This design was run with modified .lib files in place of the original ASAP7 PDK's. Gate delays, capacitances and power were changed (see the excerpt below), so these are not the results of the original ASAP7. The PDK's .lef, .gds and wire RC files are unchanged.

[config.mk]
export PLATFORM = asap7
export DESIGN_NAME = commit_marker_tracker
export DESIGN_NICKNAME = d
export VERILOG_FILES = /design/src/rtl/commit_marker_tracker.sv
export SDC_FILE = /design/constraint.sdc
export NUM_CORES = 2
export LEC_CHECK = 0
export ABC_CLOCK_PERIOD_IN_PS = 910
export BUFFER_PORTS_ARGS = -buffer_cell BUFx2_ASAP7_75t_R
export CORE_ASPECT_RATIO = 0.8
export CORE_UTILIZATION = 33
export CORNER = TC
export CTS_BUF_LIST = BUFx4_ASAP7_75t_R BUFx8_ASAP7_75t_R
export DETAILED_ROUTE_END_ITERATION = 8
export SYNTH_ARGS = -nofsm -noshare
export SYNTH_HDL_FRONTEND = slang
export SYNTH_SLANG_ARGS = --single-unit
export TC_NLDM_LIB_FILES = /design/modified/asap7sc7p5t_AO_RVT_TT_nldm_211120.lib /design/modified/asap7sc7p5t_INVBUF_RVT_TT_nldm_220122.lib /design/modified/asap7sc7p5t_OA_RVT_TT_nldm_211120.lib /design/modified/asap7sc7p5t_SIMPLE_RVT_TT_nldm_211120.lib /design/modified/asap7sc7p5t_SEQ_RVT_TT_nldm_220123.lib
[constraint.sdc]
# times in ps, capacitances in fF
create_clock -name clock -period 910 [get_ports clock]
set_input_delay 0 -clock clock [delete_from_list [all_inputs] [get_ports clock]]
set_output_delay 0 -clock clock [all_outputs]
set_load 2 [all_outputs]
[src/rtl/commit_marker_tracker.sv]
// Phase-marker tracker on the ROB commit ports: decodes slti x0,x0,imm markers per lane,
// tracks open/closed phases with start stamps, and serializes events through a FWFT FIFO.

module commit_marker_decode (
  input  logic        valid,
  input  logic [31:0] inst,
  output logic        is_marker,
  output logic [3:0]  code
);
  // slti x0,x0,imm with imm[11:4]==0 and imm[3:0] in 0..13
  assign is_marker = valid && (inst[31:24] == 8'h00) && (inst[19:0] == 20'h02013)
                     && (inst[23:20] <= 4'd13);
  assign code      = inst[23:20];
endmodule

module commit_marker_tracker #(
  parameter int LANES      = 2,
  parameter int FIFO_DEPTH = 8,
  parameter int CNT_W      = 32
) (
  input  logic                  clock,
  input  logic                  reset,
  input  logic [LANES-1:0]      commit_valid,
  input  logic [32*LANES-1:0]   commit_inst,
  output logic                  out_valid,
  input  logic                  out_ready,
  output logic [3:0]            out_code,
  output logic [CNT_W-1:0]      out_cycle,
  output logic [CNT_W-1:0]      out_duration,
  output logic [6:0]            phase_active,
  output logic                  overflow,
  output logic                  proto_err
);
  localparam int PW = $clog2(FIFO_DEPTH);
  localparam int CW = PW + 1;

  typedef struct packed {
    logic [3:0]       code;
    logic [CNT_W-1:0] cycle;
    logic [CNT_W-1:0] dur;
  } evt_t;

  logic [CNT_W-1:0] cnt_q;

  logic [LANES-1:0]      mk;
  logic [LANES-1:0][3:0] code;

  for (genvar g = 0; g < LANES; g++) begin : g_lane
    commit_marker_decode u_dec (
      .valid     (commit_valid[g]),
      .inst      (commit_inst[32*g +: 32]),
      .is_marker (mk[g]),
      .code      (code[g])
    );
  end

  // Phase state, chained through the lanes so same-cycle START/END pairs resolve in order.
  logic [6:0]                   act_q, act_d;
  logic [6:0][CNT_W-1:0]        start_q, start_d;
  logic [LANES-1:0][CNT_W-1:0]  dur;
  logic                         perr_d;
  logic [2:0]                   ph;

  always_comb begin
    act_d   = act_q;
    start_d = start_q;
    dur     = '0;
    perr_d  = 1'b0;
    ph      = '0;
    for (int i = 0; i < LANES; i++) begin
      if (mk[i]) begin
        ph = code[i][3:1];
        if (!code[i][0]) begin
          if (act_d[ph]) perr_d = 1'b1;
          act_d[ph]   = 1'b1;
          start_d[ph] = cnt_q;
        end else if (act_d[ph]) begin
          dur[i]    = cnt_q - start_d[ph];
          act_d[ph] = 1'b0;
        end else begin
          perr_d = 1'b1;
        end
      end
    end
  end

  // FIFO push selection: free space uses the count at cycle start, pops are not credited.
  logic [PW-1:0]             wr_q, rd_q;
  logic [CW-1:0]             count_q, free, n_mk, n_push;
  logic [LANES-1:0][CW-1:0]  rank;
  logic [LANES-1:0]          push_en;
  logic                      drop, pop;

  always_comb begin
    free    = CW'(FIFO_DEPTH) - count_q;
    n_mk    = '0;
    n_push  = '0;
    rank    = '0;
    push_en = '0;
    for (int i = 0; i < LANES; i++) begin
      rank[i]    = n_mk;
      push_en[i] = mk[i] && (n_mk < free);
      if (mk[i])      n_mk   = n_mk + CW'(1);
      if (push_en[i]) n_push = n_push + CW'(1);
    end
    drop = |(mk & ~push_en);
  end

  assign out_valid = (count_q != '0);
  assign pop       = out_valid && out_ready;

  evt_t mem [FIFO_DEPTH];
  evt_t head;

  always_ff @(posedge clock) begin
    for (int i = 0; i < LANES; i++)
      if (!reset && push_en[i])
        mem[wr_q + rank[i][PW-1:0]] <= '{code: code[i], cycle: cnt_q, dur: dur[i]};
  end

  always_ff @(posedge clock) begin
    if (reset) begin
      cnt_q     <= '0;
      act_q     <= '0;
      start_q   <= '0;
      wr_q      <= '0;
      rd_q      <= '0;
      count_q   <= '0;
      overflow  <= 1'b0;
      proto_err <= 1'b0;
    end else begin
      cnt_q   <= cnt_q + CNT_W'(1);
      act_q   <= act_d;
      start_q <= start_d;
      wr_q    <= wr_q + n_push[PW-1:0];
      if (pop) rd_q <= rd_q + PW'(1);
      count_q <= count_q + n_push - CW'(pop);
      if (drop)   overflow  <= 1'b1;
      if (perr_d) proto_err <= 1'b1;
    end
  end

  assign head         = mem[rd_q];
  assign out_code     = out_valid ? head.code  : '0;
  assign out_cycle    = out_valid ? head.cycle : '0;
  assign out_duration = out_valid ? head.dur   : '0;
  assign phase_active = act_q;

endmodule
[asap7_excerpts/config.mk]
# From asap7/config.mk (excerpt)
# The design's config.mk overrides what is set with ?=.
export DONT_USE_CELLS          = *x1p*_ASAP7* *xp*_ASAP7*
export DONT_USE_CELLS          += SDF* ICG*
export IO_PLACER_H             ?= M4
export IO_PLACER_V             ?= M5
export PLACE_DENSITY ?= 0.60
export MIN_ROUTING_LAYER       ?= M2
export MIN_CLK_ROUTING_LAYER   ?= M4
export MAX_ROUTING_LAYER       ?= M7
[asap7_excerpts/tech.lef]
# From asap7/lef/asap7_tech_1x_201209.lef (excerpt)
LAYER M2
  TYPE ROUTING ;
  DIRECTION HORIZONTAL ;
  WIDTH 0.018 ;
  PITCH 0.045 0.036 ;
END M2
LAYER M3
  TYPE ROUTING ;
  DIRECTION VERTICAL ;
  PITCH 0.036 ;
  WIDTH 0.018 ;
END M3
LAYER M4
  TYPE ROUTING ;
  DIRECTION HORIZONTAL ;
  PITCH 0.048 ;
  WIDTH 0.024 ;
END M4
LAYER M5
  TYPE ROUTING ;
  DIRECTION VERTICAL ;
  PITCH 0.048 ;
  WIDTH 0.024 ;
END M5
LAYER M6
  TYPE ROUTING ;
  DIRECTION HORIZONTAL ;
  PITCH 0.064 ;
  WIDTH 0.032 ;
END M6
LAYER M7
  TYPE ROUTING ;
  DIRECTION VERTICAL ;
  PITCH 0.064 ;
  WIDTH 0.032 ;
  TYPE ROUTING ;
  DIRECTION VERTICAL ;
END M7
# From asap7/lef/asap7sc7p5t_28_R_1x_220121a.lef (excerpt)
SITE asap7sc7p5t
  CLASS CORE ;
  SIZE 0.054 BY 0.270 ;
END asap7sc7p5t
[asap7_excerpts/setRC.tcl]
# From asap7/setRC.tcl (excerpt)
# kohm/um and fF/um, for estimates until the routed wires are extracted.
set_layer_rc -layer M2 -resistance 4.62311E-02 -capacitance 1.84542E-01
set_layer_rc -layer M3 -resistance 3.63251E-02 -capacitance 1.53955E-01
set_layer_rc -layer M4 -resistance 2.03083E-02 -capacitance 1.89434E-01
set_layer_rc -layer M5 -resistance 1.93005E-02 -capacitance 1.71593E-01
set_layer_rc -layer M6 -resistance 1.18619E-02 -capacitance 1.76146E-01
set_layer_rc -layer M7 -resistance 1.25311E-02 -capacitance 1.47030E-01
set_wire_rc -signal -resistance 3.23151E-02 -capacitance 1.73323E-01
set_wire_rc -clock -resistance 5.13971E-02 -capacitance 1.44549E-01
[asap7_excerpts/modified/cells.lib]
/* Modified .lib (not the original ASAP7 values) */
/* An excerpt, not the whole library; the values are the modified ones that the flow read. It holds,
   for a selection of cell families, the type with the most instances after synthesis. Some cells of
   the worst setup path after synthesis are included. Delay tables are given for some arcs of that
   path, cut to the rows and columns near its slews and loads. Where several tables fit an arc's
   edges, the slowest sets its delay; tables that set no delay on this path are left out. The other
   tables are samples, cut to their first index points. Units and nominal conditions, the same in
   each file, are given once. Other cells, attributes and tables are omitted. */
/* /design/modified/asap7sc7p5t_AO_RVT_TT_nldm_211120.lib (modified) */
library (asap7sc7p5t_AO_RVT_TT_nldm_211120) {
  delay_model : table_lookup;
  capacitive_load_unit (1,ff);
  leakage_power_unit : "1pW";
  time_unit : "1ps";
  voltage_unit : "1V";
  nom_voltage : 0.7;
  lu_table_template (delay_template_7x7_x1) {
    variable_1 : input_net_transition;
    variable_2 : total_output_net_capacitance;
  }
  power_lut_template (power_template_7x7_x1) {
    variable_1 : input_transition_time;
    variable_2 : total_output_net_capacitance;
  }
  cell (AO21x1_ASAP7_75t_R) {
    area : 0.08748;
    leakage_power () {
      value : 90.9998;
    }
    pin (Y) {
      direction : output;
      function : "(A1 * A2) + (B)";
      timing () {
        related_pin : "A1";
        timing_sense : positive_unate;
        timing_type : combinational;
        cell_rise (delay_template_7x7_x1) {
          index_1 ("5, 10, 20");
          index_2 ("0.72, 1.44, 2.88");
          values ( \
            "23.7282, 28.3854, 36.8481", \
            "25.3048, 29.9598, 38.4147", \
            "28.201, 32.8609, 41.333" \
          );
        }
      }
      internal_power () {
        related_pin : "B";
        when : "(!A1 * !A2)";
        rise_power (power_template_7x7_x1) {
          index_1 ("5, 10, 20");
          index_2 ("0.72, 1.44");
          values ( \
            "0.127351, 0.132459", \
            "0.122109, 0.126929", \
            "0.116973, 0.121035" \
          );
        }
      }
    }
    pin (A1) {
      direction : input;
      capacitance : 0.505983;
      rise_capacitance : 0.505983;
      fall_capacitance : 0.498206;
    }
    pin (A2) {
      direction : input;
      capacitance : 0.518718;
      rise_capacitance : 0.518718;
      fall_capacitance : 0.518345;
    }
    pin (B) {
      direction : input;
      capacitance : 0.519371;
      rise_capacitance : 0.513704;
      fall_capacitance : 0.519371;
    }
  }
}
/* /design/modified/asap7sc7p5t_INVBUF_RVT_TT_nldm_220122.lib (modified) */
library (asap7sc7p5t_INVBUF_RVT_TT_nldm_211120) {
  lu_table_template (delay_template_7x7_x1) {
    variable_1 : input_net_transition;
    variable_2 : total_output_net_capacitance;
  }
  cell (BUFx2_ASAP7_75t_R) {
    area : 0.0729;
    leakage_power () {
      value : 208.732;
    }
    pin (Y) {
      direction : output;
      function : "A";
    }
    pin (A) {
      direction : input;
      capacitance : 0.42208;
      rise_capacitance : 0.42208;
      fall_capacitance : 0.422042;
    }
  }
  cell (BUFx3_ASAP7_75t_R) {
    area : 0.08748;
    pin (Y) {
      direction : output;
      function : "A";
      timing () {
        related_pin : "A";
        timing_sense : positive_unate;
        timing_type : combinational;
        cell_fall (delay_template_7x7_x1) {
          index_1 ("20, 40");
          index_2 ("5.76, 11.52");
          values ( \
            "37.4836, 46.198", \
            "46.12, 55.0945" \
          );
        }
      }
    }
    pin (A) {
      direction : input;
      capacitance : 0.497376;
      rise_capacitance : 0.497376;
      fall_capacitance : 0.497357;
    }
  }
  cell (INVx1_ASAP7_75t_R) {
    area : 0.04374;
    leakage_power () {
      value : 75.2034;
    }
    pin (Y) {
      direction : output;
      function : "!A";
      timing () {
        related_pin : "A";
        timing_sense : negative_unate;
        timing_type : combinational;
        cell_rise (delay_template_7x7_x1) {
          index_1 ("5, 10, 20");
          index_2 ("0.72, 1.44");
          values ( \
            "9.18651, 13.0889", \
            "11.5701, 15.4491", \
            "15.419, 20.3072" \
          );
        }
      }
    }
    pin (A) {
      direction : input;
      capacitance : 0.663323;
      rise_capacitance : 0.663323;
      fall_capacitance : 0.663022;
    }
  }
}
/* /design/modified/asap7sc7p5t_OA_RVT_TT_nldm_211120.lib (modified) */
library (asap7sc7p5t_OA_RVT_TT_nldm_211120) {
  lu_table_template (delay_template_7x7_x1) {
    variable_1 : input_net_transition;
    variable_2 : total_output_net_capacitance;
  }
  power_lut_template (power_template_7x7_x1) {
    variable_1 : input_transition_time;
    variable_2 : total_output_net_capacitance;
  }
  cell (OA211x2_ASAP7_75t_R) {
    area : 0.11664;
    leakage_power () {
      value : 126.757;
    }
    pin (Y) {
      direction : output;
      function : "(A1 * B * C) + (A2 * B * C)";
      timing () {
        related_pin : "A1";
        timing_sense : positive_unate;
        timing_type : combinational;
        cell_rise (delay_template_7x7_x1) {
          index_1 ("5, 10");
          index_2 ("1.44, 2.88");
          values ( \
            "21.8813, 25.3636", \
            "23.0533, 26.54" \
          );
        }
      }
      internal_power () {
        related_pin : "C";
        when : "(!A1 * A2 * B)";
        rise_power (power_template_7x7_x1) {
          index_1 ("5, 10");
          index_2 ("1.44, 2.88");
          values ( \
            "0.136838, 0.141333", \
            "0.135405, 0.140001" \
          );
        }
      }
    }
    pin (A1) {
      direction : input;
      capacitance : 0.414878;
      rise_capacitance : 0.410655;
      fall_capacitance : 0.414878;
    }
    pin (A2) {
      direction : input;
      capacitance : 0.439372;
      rise_capacitance : 0.439153;
      fall_capacitance : 0.439372;
    }
    pin (B) {
      direction : input;
      capacitance : 0.33474;
      rise_capacitance : 0.33474;
      fall_capacitance : 0.329417;
    }
    pin (C) {
      direction : input;
      capacitance : 0.343786;
      rise_capacitance : 0.343786;
      fall_capacitance : 0.336478;
    }
  }
}
/* /design/modified/asap7sc7p5t_SIMPLE_RVT_TT_nldm_211120.lib (modified) */
library (asap7sc7p5t_SIMPLE_RVT_TT_nldm_211120) {
  lu_table_template (delay_template_7x7_x1) {
    variable_1 : input_net_transition;
    variable_2 : total_output_net_capacitance;
  }
  cell (AND2x2_ASAP7_75t_R) {
    area : 0.08748;
    leakage_power () {
      value : 166.262;
    }
    pin (Y) {
      direction : output;
      function : "(A * B)";
      timing () {
        related_pin : "B";
        timing_sense : positive_unate;
        timing_type : combinational;
        cell_rise (delay_template_7x7_x1) {
          index_1 ("10, 20, 40");
          index_2 ("1.44, 2.88");
          values ( \
            "32.8255, 38.4499", \
            "37.5806, 43.1635", \
            "45.5295, 51.249" \
          );
        }
      }
    }
    pin (A) {
      direction : input;
      capacitance : 0.410827;
      rise_capacitance : 0.410827;
      fall_capacitance : 0.399588;
    }
    pin (B) {
      direction : input;
      capacitance : 0.447374;
      rise_capacitance : 0.447121;
      fall_capacitance : 0.447374;
    }
  }
  cell (MAJx2_ASAP7_75t_R) {
    area : 0.13122;
    leakage_power () {
      value : 175.01;
    }
    pin (Y) {
      direction : output;
      function : "(A * B) + (A * C) + (B * C)";
      timing () {
        related_pin : "A";
        timing_sense : positive_unate;
        timing_type : combinational;
        cell_rise (delay_template_7x7_x1) {
          index_1 ("5, 10, 20");
          index_2 ("1.44, 2.88");
          values ( \
            "20.7162, 24.3922", \
            "22.1264, 25.7951", \
            "25.2186, 28.873" \
          );
        }
      }
    }
    pin (A) {
      direction : input;
      capacitance : 0.519928;
      rise_capacitance : 0.519611;
      fall_capacitance : 0.519928;
    }
    pin (B) {
      direction : input;
      capacitance : 0.981108;
      rise_capacitance : 0.97333;
      fall_capacitance : 0.981108;
    }
    pin (C) {
      direction : input;
      capacitance : 0.834339;
      rise_capacitance : 0.834339;
      fall_capacitance : 0.833615;
    }
  }
  cell (NAND2x1_ASAP7_75t_R) {
    area : 0.08748;
    leakage_power () {
      value : 95.7973;
    }
    pin (Y) {
      direction : output;
      function : "(!A) + (!B)";
      timing () {
        related_pin : "A";
        timing_sense : negative_unate;
        timing_type : combinational;
        cell_rise (delay_template_7x7_x1) {
          index_1 ("5, 10, 20");
          index_2 ("0.72, 1.44");
          values ( \
            "12.7638, 16.4098", \
            "14.8738, 18.6394", \
            "19.3734, 23.068" \
          );
        }
      }
    }
    pin (A) {
      direction : input;
      capacitance : 0.772343;
      rise_capacitance : 0.772343;
      fall_capacitance : 0.744097;
    }
    pin (B) {
      direction : input;
      capacitance : 0.772458;
      rise_capacitance : 0.771298;
      fall_capacitance : 0.772458;
    }
  }
  cell (NOR2x1_ASAP7_75t_R) {
    area : 0.08748;
    leakage_power () {
      value : 107.502;
    }
    pin (Y) {
      direction : output;
      function : "(!A * !B)";
      timing () {
        related_pin : "A";
        timing_sense : negative_unate;
        timing_type : combinational;
        cell_rise (delay_template_7x7_x1) {
          index_1 ("5, 10");
          index_2 ("0.72, 1.44");
          values ( \
            "12.06, 15.7057", \
            "14.0138, 17.6883" \
          );
        }
      }
    }
    pin (A) {
      direction : input;
      capacitance : 0.831129;
      rise_capacitance : 0.799907;
      fall_capacitance : 0.831129;
    }
    pin (B) {
      direction : input;
      capacitance : 0.844259;
      rise_capacitance : 0.844259;
      fall_capacitance : 0.842209;
    }
  }
  cell (OR3x1_ASAP7_75t_R) {
    area : 0.08748;
    leakage_power () {
      value : 121.507;
    }
    pin (Y) {
      direction : output;
      function : "(A) + (B) + (C)";
      timing () {
        related_pin : "C";
        timing_sense : positive_unate;
        timing_type : combinational;
        cell_fall (delay_template_7x7_x1) {
          index_1 ("10, 20, 40, 80");
          index_2 ("0.72, 1.44, 2.88, 5.76");
          values ( \
            "40.9943, 46.0658, 54.4556, 68.9257", \
            "43.9391, 49.0036, 57.3587, 71.876", \
            "49.1391, 54.2534, 62.6663, 77.1428", \
            "56.5847, 61.9163, 70.6214, 85.3494" \
          );
        }
      }
    }
    pin (A) {
      direction : input;
      capacitance : 0.514613;
      rise_capacitance : 0.514613;
      fall_capacitance : 0.512788;
    }
    pin (B) {
      direction : input;
      capacitance : 0.481164;
      rise_capacitance : 0.471316;
      fall_capacitance : 0.481164;
    }
    pin (C) {
      direction : input;
      capacitance : 0.481413;
      rise_capacitance : 0.470647;
      fall_capacitance : 0.481413;
    }
  }
  cell (XNOR2x2_ASAP7_75t_R) {
    area : 0.16038;
    leakage_power () {
      value : 338.248;
    }
    pin (Y) {
      direction : output;
      function : "(A * B) + (!A * !B)";
      timing () {
        related_pin : "B";
        timing_sense : negative_unate;
        timing_type : combinational;
        when : "!A";
        cell_rise (delay_template_7x7_x1) {
          index_1 ("20, 40");
          index_2 ("1.44, 2.88");
          values ( \
            "42.8661, 47.1959", \
            "49.3464, 53.6723" \
          );
        }
      }
    }
    pin (A) {
      direction : input;
      capacitance : 1.0991;
      rise_capacitance : 1.09428;
      fall_capacitance : 1.0991;
    }
    pin (B) {
      direction : input;
      capacitance : 1.06259;
      rise_capacitance : 1.06259;
      fall_capacitance : 0.94442;
    }
  }
}
/* /design/modified/asap7sc7p5t_SEQ_RVT_TT_nldm_220123.lib (modified) */
library (asap7sc7p5t_SEQ_RVT_TT_nldm_220123) {
  lu_table_template (delay_template_7x7) {
    variable_1 : input_net_transition;
    variable_2 : total_output_net_capacitance;
  }
  power_lut_template (passive_power_template_7x1) {
    variable_1 : input_transition_time;
  }
  cell (DFFHQNx1_ASAP7_75t_R) {
    area : 0.2916;
    leakage_power () {
      value : 234.332;
    }
    pin (QN) {
      direction : output;
      function : "IQN";
      timing () {
        related_pin : "CLK";
        timing_sense : non_unate;
        timing_type : rising_edge;
        cell_fall (delay_template_7x7) {
          index_1 ("5, 10, 20");
          index_2 ("0.72, 1.44");
          values ( \
            "55.3837, 61.7675", \
            "57.5051, 63.8871", \
            "61.4962, 67.8801" \
          );
        }
      }
    }
    pin (CLK) {
      direction : input;
      capacitance : 0.360799;
      rise_capacitance : 0.360595;
      fall_capacitance : 0.360799;
      internal_power () {
        when : "(!D * !QN)";
        fall_power (passive_power_template_7x1) {
          index_1 ("5, 10, 20");
          values ( \
            "0.499238, 0.496252, 0.49112" \
          );
        }
      }
    }
    pin (D) {
      direction : input;
      capacitance : 0.424705;
      rise_capacitance : 0.424705;
      fall_capacitance : 0.422337;
    }
    ff (IQN,IQNN) {
      clocked_on : "CLK";
      next_state : "!D";
    }
  }
}
(results with the modified .lib)
* After elaboration in Yosys (flattened, before gate mapping)
Memory sizes are Yosys's and may differ from the RTL's. A register that Yosys moved wholly into a read port is not among the register bits.
Cells that the tools add are included.
** Storage, ports and cells
- Logic and storage cells :: 115
- Memory bits (writable) :: 544
- Output and inout bits :: 78
- Input bits :: 69
- Register bits after elaboration :: 275
- Memories kept :: 1
** Cells by class
- Order comparisons :: 8
- Equality and inequality tests :: 2
- Add/subtract/negate cells :: 10
- Bitwise logic cells :: 8
- Reduce and logical (&&, ||, !) cells :: 18
- Mux-type cells :: 54
** Memories
- mem :: words 8, bits a word 68, rd ports 1, clocked after Yosys merged registers in 1, wr ports 2, line 112 : evt_t mem [FIFO_DEPTH];
** Operator list (count)
- 224-bit two-way mux :: 4
- 224-bit bitwise mux :: 2
- 32-bit two-way mux :: 12
- 32-bit binary-select mux with 3-bit select :: 2
- 32-bit demux with 3-bit select :: 2
- 32-bit subtractor :: 2
- 7-bit two-way mux :: 6
- 20-bit by 14-bit == test with 1-bit output (second input constant) :: 2
- 32-bit by 1-bit adder with 32-bit output (second input constant) :: 1
- 1-bit two-way mux :: 18
- 8-bit zero test :: 2
- 7-bit AND :: 2
- 7-bit inverter :: 2
- 7-bit OR :: 2
- 1-bit logical AND :: 13
- 4-bit less-or-equal comparator (second input constant) :: 2
- 3-bit by 4-bit less-than comparator with 1-bit output (second input constant) :: 2
- 4-bit two-way mux :: 2
- 3-bit adder :: 2
- 1-bit binary-select mux with 3-bit select :: 2
- 1-bit demux with 3-bit select :: 2
- 3-bit by 1-bit >= comparator with 1-bit output (second input constant) :: 2
- 3-bit two-way mux :: 2
- 4-bit by 1-bit adder with 4-bit output (second input constant) :: 1
- 11 further kinds :: 11

* Longest topological paths before layout
- Word-level depth :: 14
- Depth in mapped cells :: 20
- Gate-level depth less buffers :: 15

* By module
From an unflattened synthesis, not the netlist that was laid out.
** Second synthesis, totals
- Cell total of the unflattened synthesis :: 6189
- Area total of the unflattened synthesis :: 747.385 sq um
** By module, submodules not included
- commit_marker_tracker :: sequential area each 239.695 sq um, times used 1, area an instance 744.061 sq um, cells each 6151
- commit_marker_decode :: sequential area each 0.000 sq um, times used 2, area an instance 1.662 sq um, cells each 19

* Worst setup path before layout
No wires, ideal clock.
- Path type :: reg-to-reg
- Start point :: register cnt_q[3]
- End point :: register cnt_q[30]
- Period minus slack after synthesis :: 992.8 ps
- Library setup time :: 24.9 ps
- Slack :: -82.8 ps
- Stages on the path, launching flop included :: 17
- Data arrival time :: 967.9 ps
- Data required time :: 885.1 ps
- Path buffers :: 1
- Path through :: DFFHQNx1 > BUFx3 > OR5x1 > OR3x1 > OR4x1 > OR5x1 > OR3x1 > OR3x1 > OR2x2 > OR3x1 > OR3x1 > OR3x1 > OR3x1 > OR2x2 > OR3x1 > XNOR2x2 > AND2x2
** On the way
- Cells in the longest elaborated chain, start to end :: 1
** Ends and longest elaborated chain
- start, declared :: line 43 : logic [CNT_W-1:0] cnt_q;
- start signal, assigned :: line 132 : cnt_q <= cnt_q + CNT_W'(1);
- 32-bit by 1-bit adder with 32-bit output :: line 132
Every way passes these cells.
A chain may end at the register's enable or synchronous reset.

* Worst setup path after layout
- Start point :: register cnt_q[4]
- End point :: register cnt_q[30]
The elaborated chain is that of the path after synthesis.

* Cells and area after synthesis, for the excerpt's cell types
** Instances and area
- BUFx2 :: count 866, area 63.131 sq um
- DFFHQNx1 :: count 822, area 239.695 sq um
- AO21x1 :: count 795, area 69.547 sq um
- NAND2x1 :: count 653, area 57.124 sq um
- OA211x2 :: count 619, area 72.200 sq um
- INVx1 :: count 521, area 22.789 sq um
- OR3x1 :: count 337, area 29.481 sq um
- AND2x2 :: count 265, area 23.182 sq um
- NOR2x1 :: count 235, area 20.558 sq um
- XNOR2x2 :: count 85, area 13.632 sq um
- MAJx2 :: count 23, area 3.018 sq um
- BUFx3 :: count 2, area 0.175 sq um
- types not in the excerpt (29) :: count 1409, area 160.016 sq um
- all cells :: count 6632, area 774.548 sq um

* Cell delays on the worst setup path before layout
No wires, ideal clock.
** Start of the path
- Path type :: reg-to-reg
- Launch clock arrival :: 0.0 ps
** Arc by arc
- DFFHQNx1 :: arc CLK to QN, edges rise to fall, slew at the input 0.0 ps, load capacitance 0.50 fF, arc delay 51.3 ps
- BUFx3 :: arc A to Y, edges fall to fall, slew at the input 20.5 ps, load capacitance 6.13 fF, arc delay 38.3 ps
- OR5x1 :: arc D to Y, edges fall to fall, slew at the input 24.6 ps, load capacitance 2.70 fF, arc delay 84.0 ps
- OR3x1 :: arc C to Y, edges fall to fall, slew at the input 42.8 ps, load capacitance 2.18 fF, arc delay 59.1 ps
- OR4x1 :: arc D to Y, edges fall to fall, slew at the input 31.0 ps, load capacitance 3.14 fF, arc delay 74.8 ps
- OR5x1 :: arc E to Y, edges fall to fall, slew at the input 43.0 ps, load capacitance 2.70 fF, arc delay 88.7 ps
- OR3x1 :: arc C to Y, edges fall to fall, slew at the input 42.9 ps, load capacitance 2.70 fF, arc delay 62.2 ps
- OR3x1 :: arc C to Y, edges fall to fall, slew at the input 35.6 ps, load capacitance 1.68 fF, arc delay 54.5 ps
- OR2x2 :: arc B to Y, edges fall to fall, slew at the input 26.6 ps, load capacitance 2.70 fF, arc delay 45.5 ps
- OR3x1 :: arc C to Y, edges fall to fall, slew at the input 22.5 ps, load capacitance 2.70 fF, arc delay 57.0 ps
- OR3x1 :: arc C to Y, edges fall to fall, slew at the input 35.7 ps, load capacitance 2.70 fF, arc delay 60.4 ps
- OR3x1 :: arc C to Y, edges fall to fall, slew at the input 35.5 ps, load capacitance 2.70 fF, arc delay 60.4 ps
- OR3x1 :: arc C to Y, edges fall to fall, slew at the input 35.7 ps, load capacitance 1.68 fF, arc delay 54.5 ps
- OR2x2 :: arc B to Y, edges fall to fall, slew at the input 26.8 ps, load capacitance 2.70 fF, arc delay 45.6 ps
- OR3x1 :: arc C to Y, edges fall to fall, slew at the input 22.1 ps, load capacitance 2.70 fF, arc delay 56.9 ps
- XNOR2x2 :: arc B to Y, edges fall to rise, slew at the input 35.8 ps, load capacitance 0.45 fF, arc delay 45.0 ps
- AND2x2 :: arc B to Y, edges rise to rise, slew at the input 11.8 ps, load capacitance 0.42 fF, arc delay 29.7 ps
** End of the path
- Data arrival time :: 967.9 ps
- Data required time :: 885.1 ps
- Slack :: -82.8 ps

(results with the modified .lib)
==> run metrics <==
outcome complete, but fails checks; failing checks slew limit; number of global-route vias before repair 54654; first-pass GRT wire length 37900 µm; kind of critical path reg2reg; worst path required time 1038 ps; Die W 56.2 µm; overall power 2.46 mW; global route total overflow 0; CTS tree done; CTS Buffer Depth 3; Area after DPL 766 µm²; hold crit path type in2reg; vias per std cell 9.55; Async SR Flop Fraction 0; Top Ports 147; Num CTS Buffers 104; Starting Density 0.331; most common cell after layout, fill and taps aside DFFHQNx1; worst hold margin 12.2 ps; most frequent cells in the layout DFFHQNx1 (819), AO21x1 (794), NAND2x1 (653); H-tree Lvls 3; Top FF cell, synth DFFHQNx1; fraction of layout cells with a size suffix above 1 0.353; number of diodes 0; Fmax 1.12 GHz; core area 2340 µm²; maximum VDD drop 1890 µV; die footprint approximately 2500 µm²; Setup violations, final 0; Worst slew margin -0.0762; Initial DRC Count between 1500 and 2000; Layout Nets approximately 6400; Worst setup SP type flop; Finished Core Util 0.341; DRC Markers 0; Chip Height 45.3 µm; hpwl dp 19000 µm; post-route cell area 798 µm²; Hold Vio Cnt, Final 0; minimum clock period 895 ps; Post-Syn Area per Cell 0.117 µm²; row cnt 160; Lkg Pwr 926 nW; warnings from Yosys 1; #FFs+latches synth 822; Max-Cap Viols 0; clock-pin slew on the worst setup and hold paths 21 ps; overall routing resource usage 0.125; worst-path fanout max 4; largest net degree at the start of global routing 113; Gate Count Post-Synth 6632; Arr. time, crit path a little over 1000 ps; Area Overhead vs Synth 2.97%; total negative slack 0 ps; unrepaired setup endpoints after global routing false; PD cells a little over 3000 nW/µm²; final wirelength roughly 28000 µm; period utilization 0.983; Detailed Routing Iterations Pass 1 5; ANT nets after route 0; max-slew violations 39; Buffers on Ports 146; count of cell types in the netlist 41; Routed wire per std cell 4.03 µm; register area share after synthesis 0.309; DR vias 66126; Sink Count 822; synthesized area 775 µm²; Worst Max-Slew Pin Slew between 300 and 400 ps; root buffer cell BUFx8; Placer Congestion 0.693; final setup skew ~12 ps; Clk Latency, worst-skew pair 148 ps; CP Capture Type flop; Mapped Nets about 6700
[cell type report]
class	count	area [µm²]
fillers	10862	1540
repair buffers	487	43.2
multi-input cells	4421	449
inverters	521	23.0
flip-flops and latches	822	240
well taps	482	14.1
clock buffers	167	26.4
clock inverters	22	2.38
[registers in the layout, summed over array words and instances (netlist names), named ones only]
register / count
cnt_q: 32
count_q: 4
mem: 544
overflow: 1
phase_active: 7
proto_err: 1
rd_q: 3
start_q: 224
wr_q: 3
[timing repair]
item / 4_1_cts / 5_1_grt
setup endpoints to repair: 0 / 2
hold buffers: 27 / 0
resized for setup: 0 / 1
endpoints found under the hold margin: 56 / 0
setup buffers: 0 / 3
[worst paths after layout]
kind / start / end / slack (ps) / cells after the start
worst max-delay path: cnt_q[4]$_SDFF_PP0_ / cnt_q[30]$_SDFF_PP0_ / 15 / 15
worst min-delay path: commit_inst[62] / overflow$_SDFFE_PP0P_ / 12 / 6
worst max register to register: cnt_q[4]$_SDFF_PP0_ / cnt_q[30]$_SDFF_PP0_ / 15 / 15
worst min register to register: mem[4][55]$_DFFE_PP_ / mem[4][55]$_DFFE_PP_ / 71 / 1
[metrics by stage]
step | setup WS (ps) | std cells
after floorplan | -66.6 | 6632
after global placement | -12.5 | 6702
after detailed placement | -16.3 | 6702
after CTS | 10.6 | 6918
after global routing | 1.66 | 6922
final | 15.3 | 6922
[cells by family after synthesis]
logic type / synth area share
AOI/OAI and AO/OA: 0.309
xor gates and xnor gates: 0.0224
adders and majority gates: 0.00469
buffers and inverters: 0.111
DFF: 0.309
and+or+nand+nor: 0.244
[routing by layer]
layer / wire length (µm) / part of all wire / vias to the layer above / GRT usage
M7: 7 / 0.00025 / - / 0
M6: 184 / 0.0066 / 6 / 0.00535
M5: 848 / 0.030 / 93 / 0.0228
M4: 5570 / 0.20 / 876 / 0.0832
M3: 11500 / 0.41 / 6850 / 0.218
M2: 9720 / 0.35 / 35877 / 0.291
M1: - / - / 22424 / -
[cells in the mapped netlist (24+ instances only)]
cell | count | area [µm²]
AND4x1 | 49 | 5.00
INVx1 | 521 | 22.8
AOI21x1 | 46 | 5.37
NAND2x1 | 653 | 57.1
AND3x1 | 218 | 19.1
OR2x2 | 88 | 7.70
BUFx2 | 866 | 63.1
OA21x2 | 393 | 40.1
DFFHQNx1 | 822 | 240
AO221x1 | 36 | 5.25
AND2x2 | 265 | 23.2
OR5x1 | 34 | 3.97
XNOR2x2 | 85 | 13.6
AO22x1 | 73 | 9.58
AO21x1 | 795 | 69.5
OAI21x1 | 83 | 9.68
OR4x1 | 134 | 13.7
OR3x1 | 337 | 29.5
OA211x2 | 619 | 72.2
AO32x1 | 43 | 5.02
NOR3x1 | 24 | 3.85
NOR2x1 | 235 | 20.6
[critical path: stages, from the launching register on]
cell      delay, ps
DFFHQNx1         66
OR5x1            76
OR3x1            50
OR4x1            68
OR5x1            69
OR3x2            66
OR3x1            62
OR2x2            46
OR3x1            44
OR3x1            48
OR3x1            47
OR3x1            46
OR2x2            45
OR3x1            60
XNOR2x2          47
AND2x2           32
[power breakdown]
| group | total, mW | internal (mW) | switching, mW | leakage (nW) |
|---|---|---|---|---|
| Combinational | 0.626 | 0.280 | 0.345 | 688 |
| Sequential | 0.939 | 0.934 | 0.00485 | 182 |
| Clock | 0.898 | 0.541 | 0.357 | 56.3 |
Power figures use the tool's default switching activity.
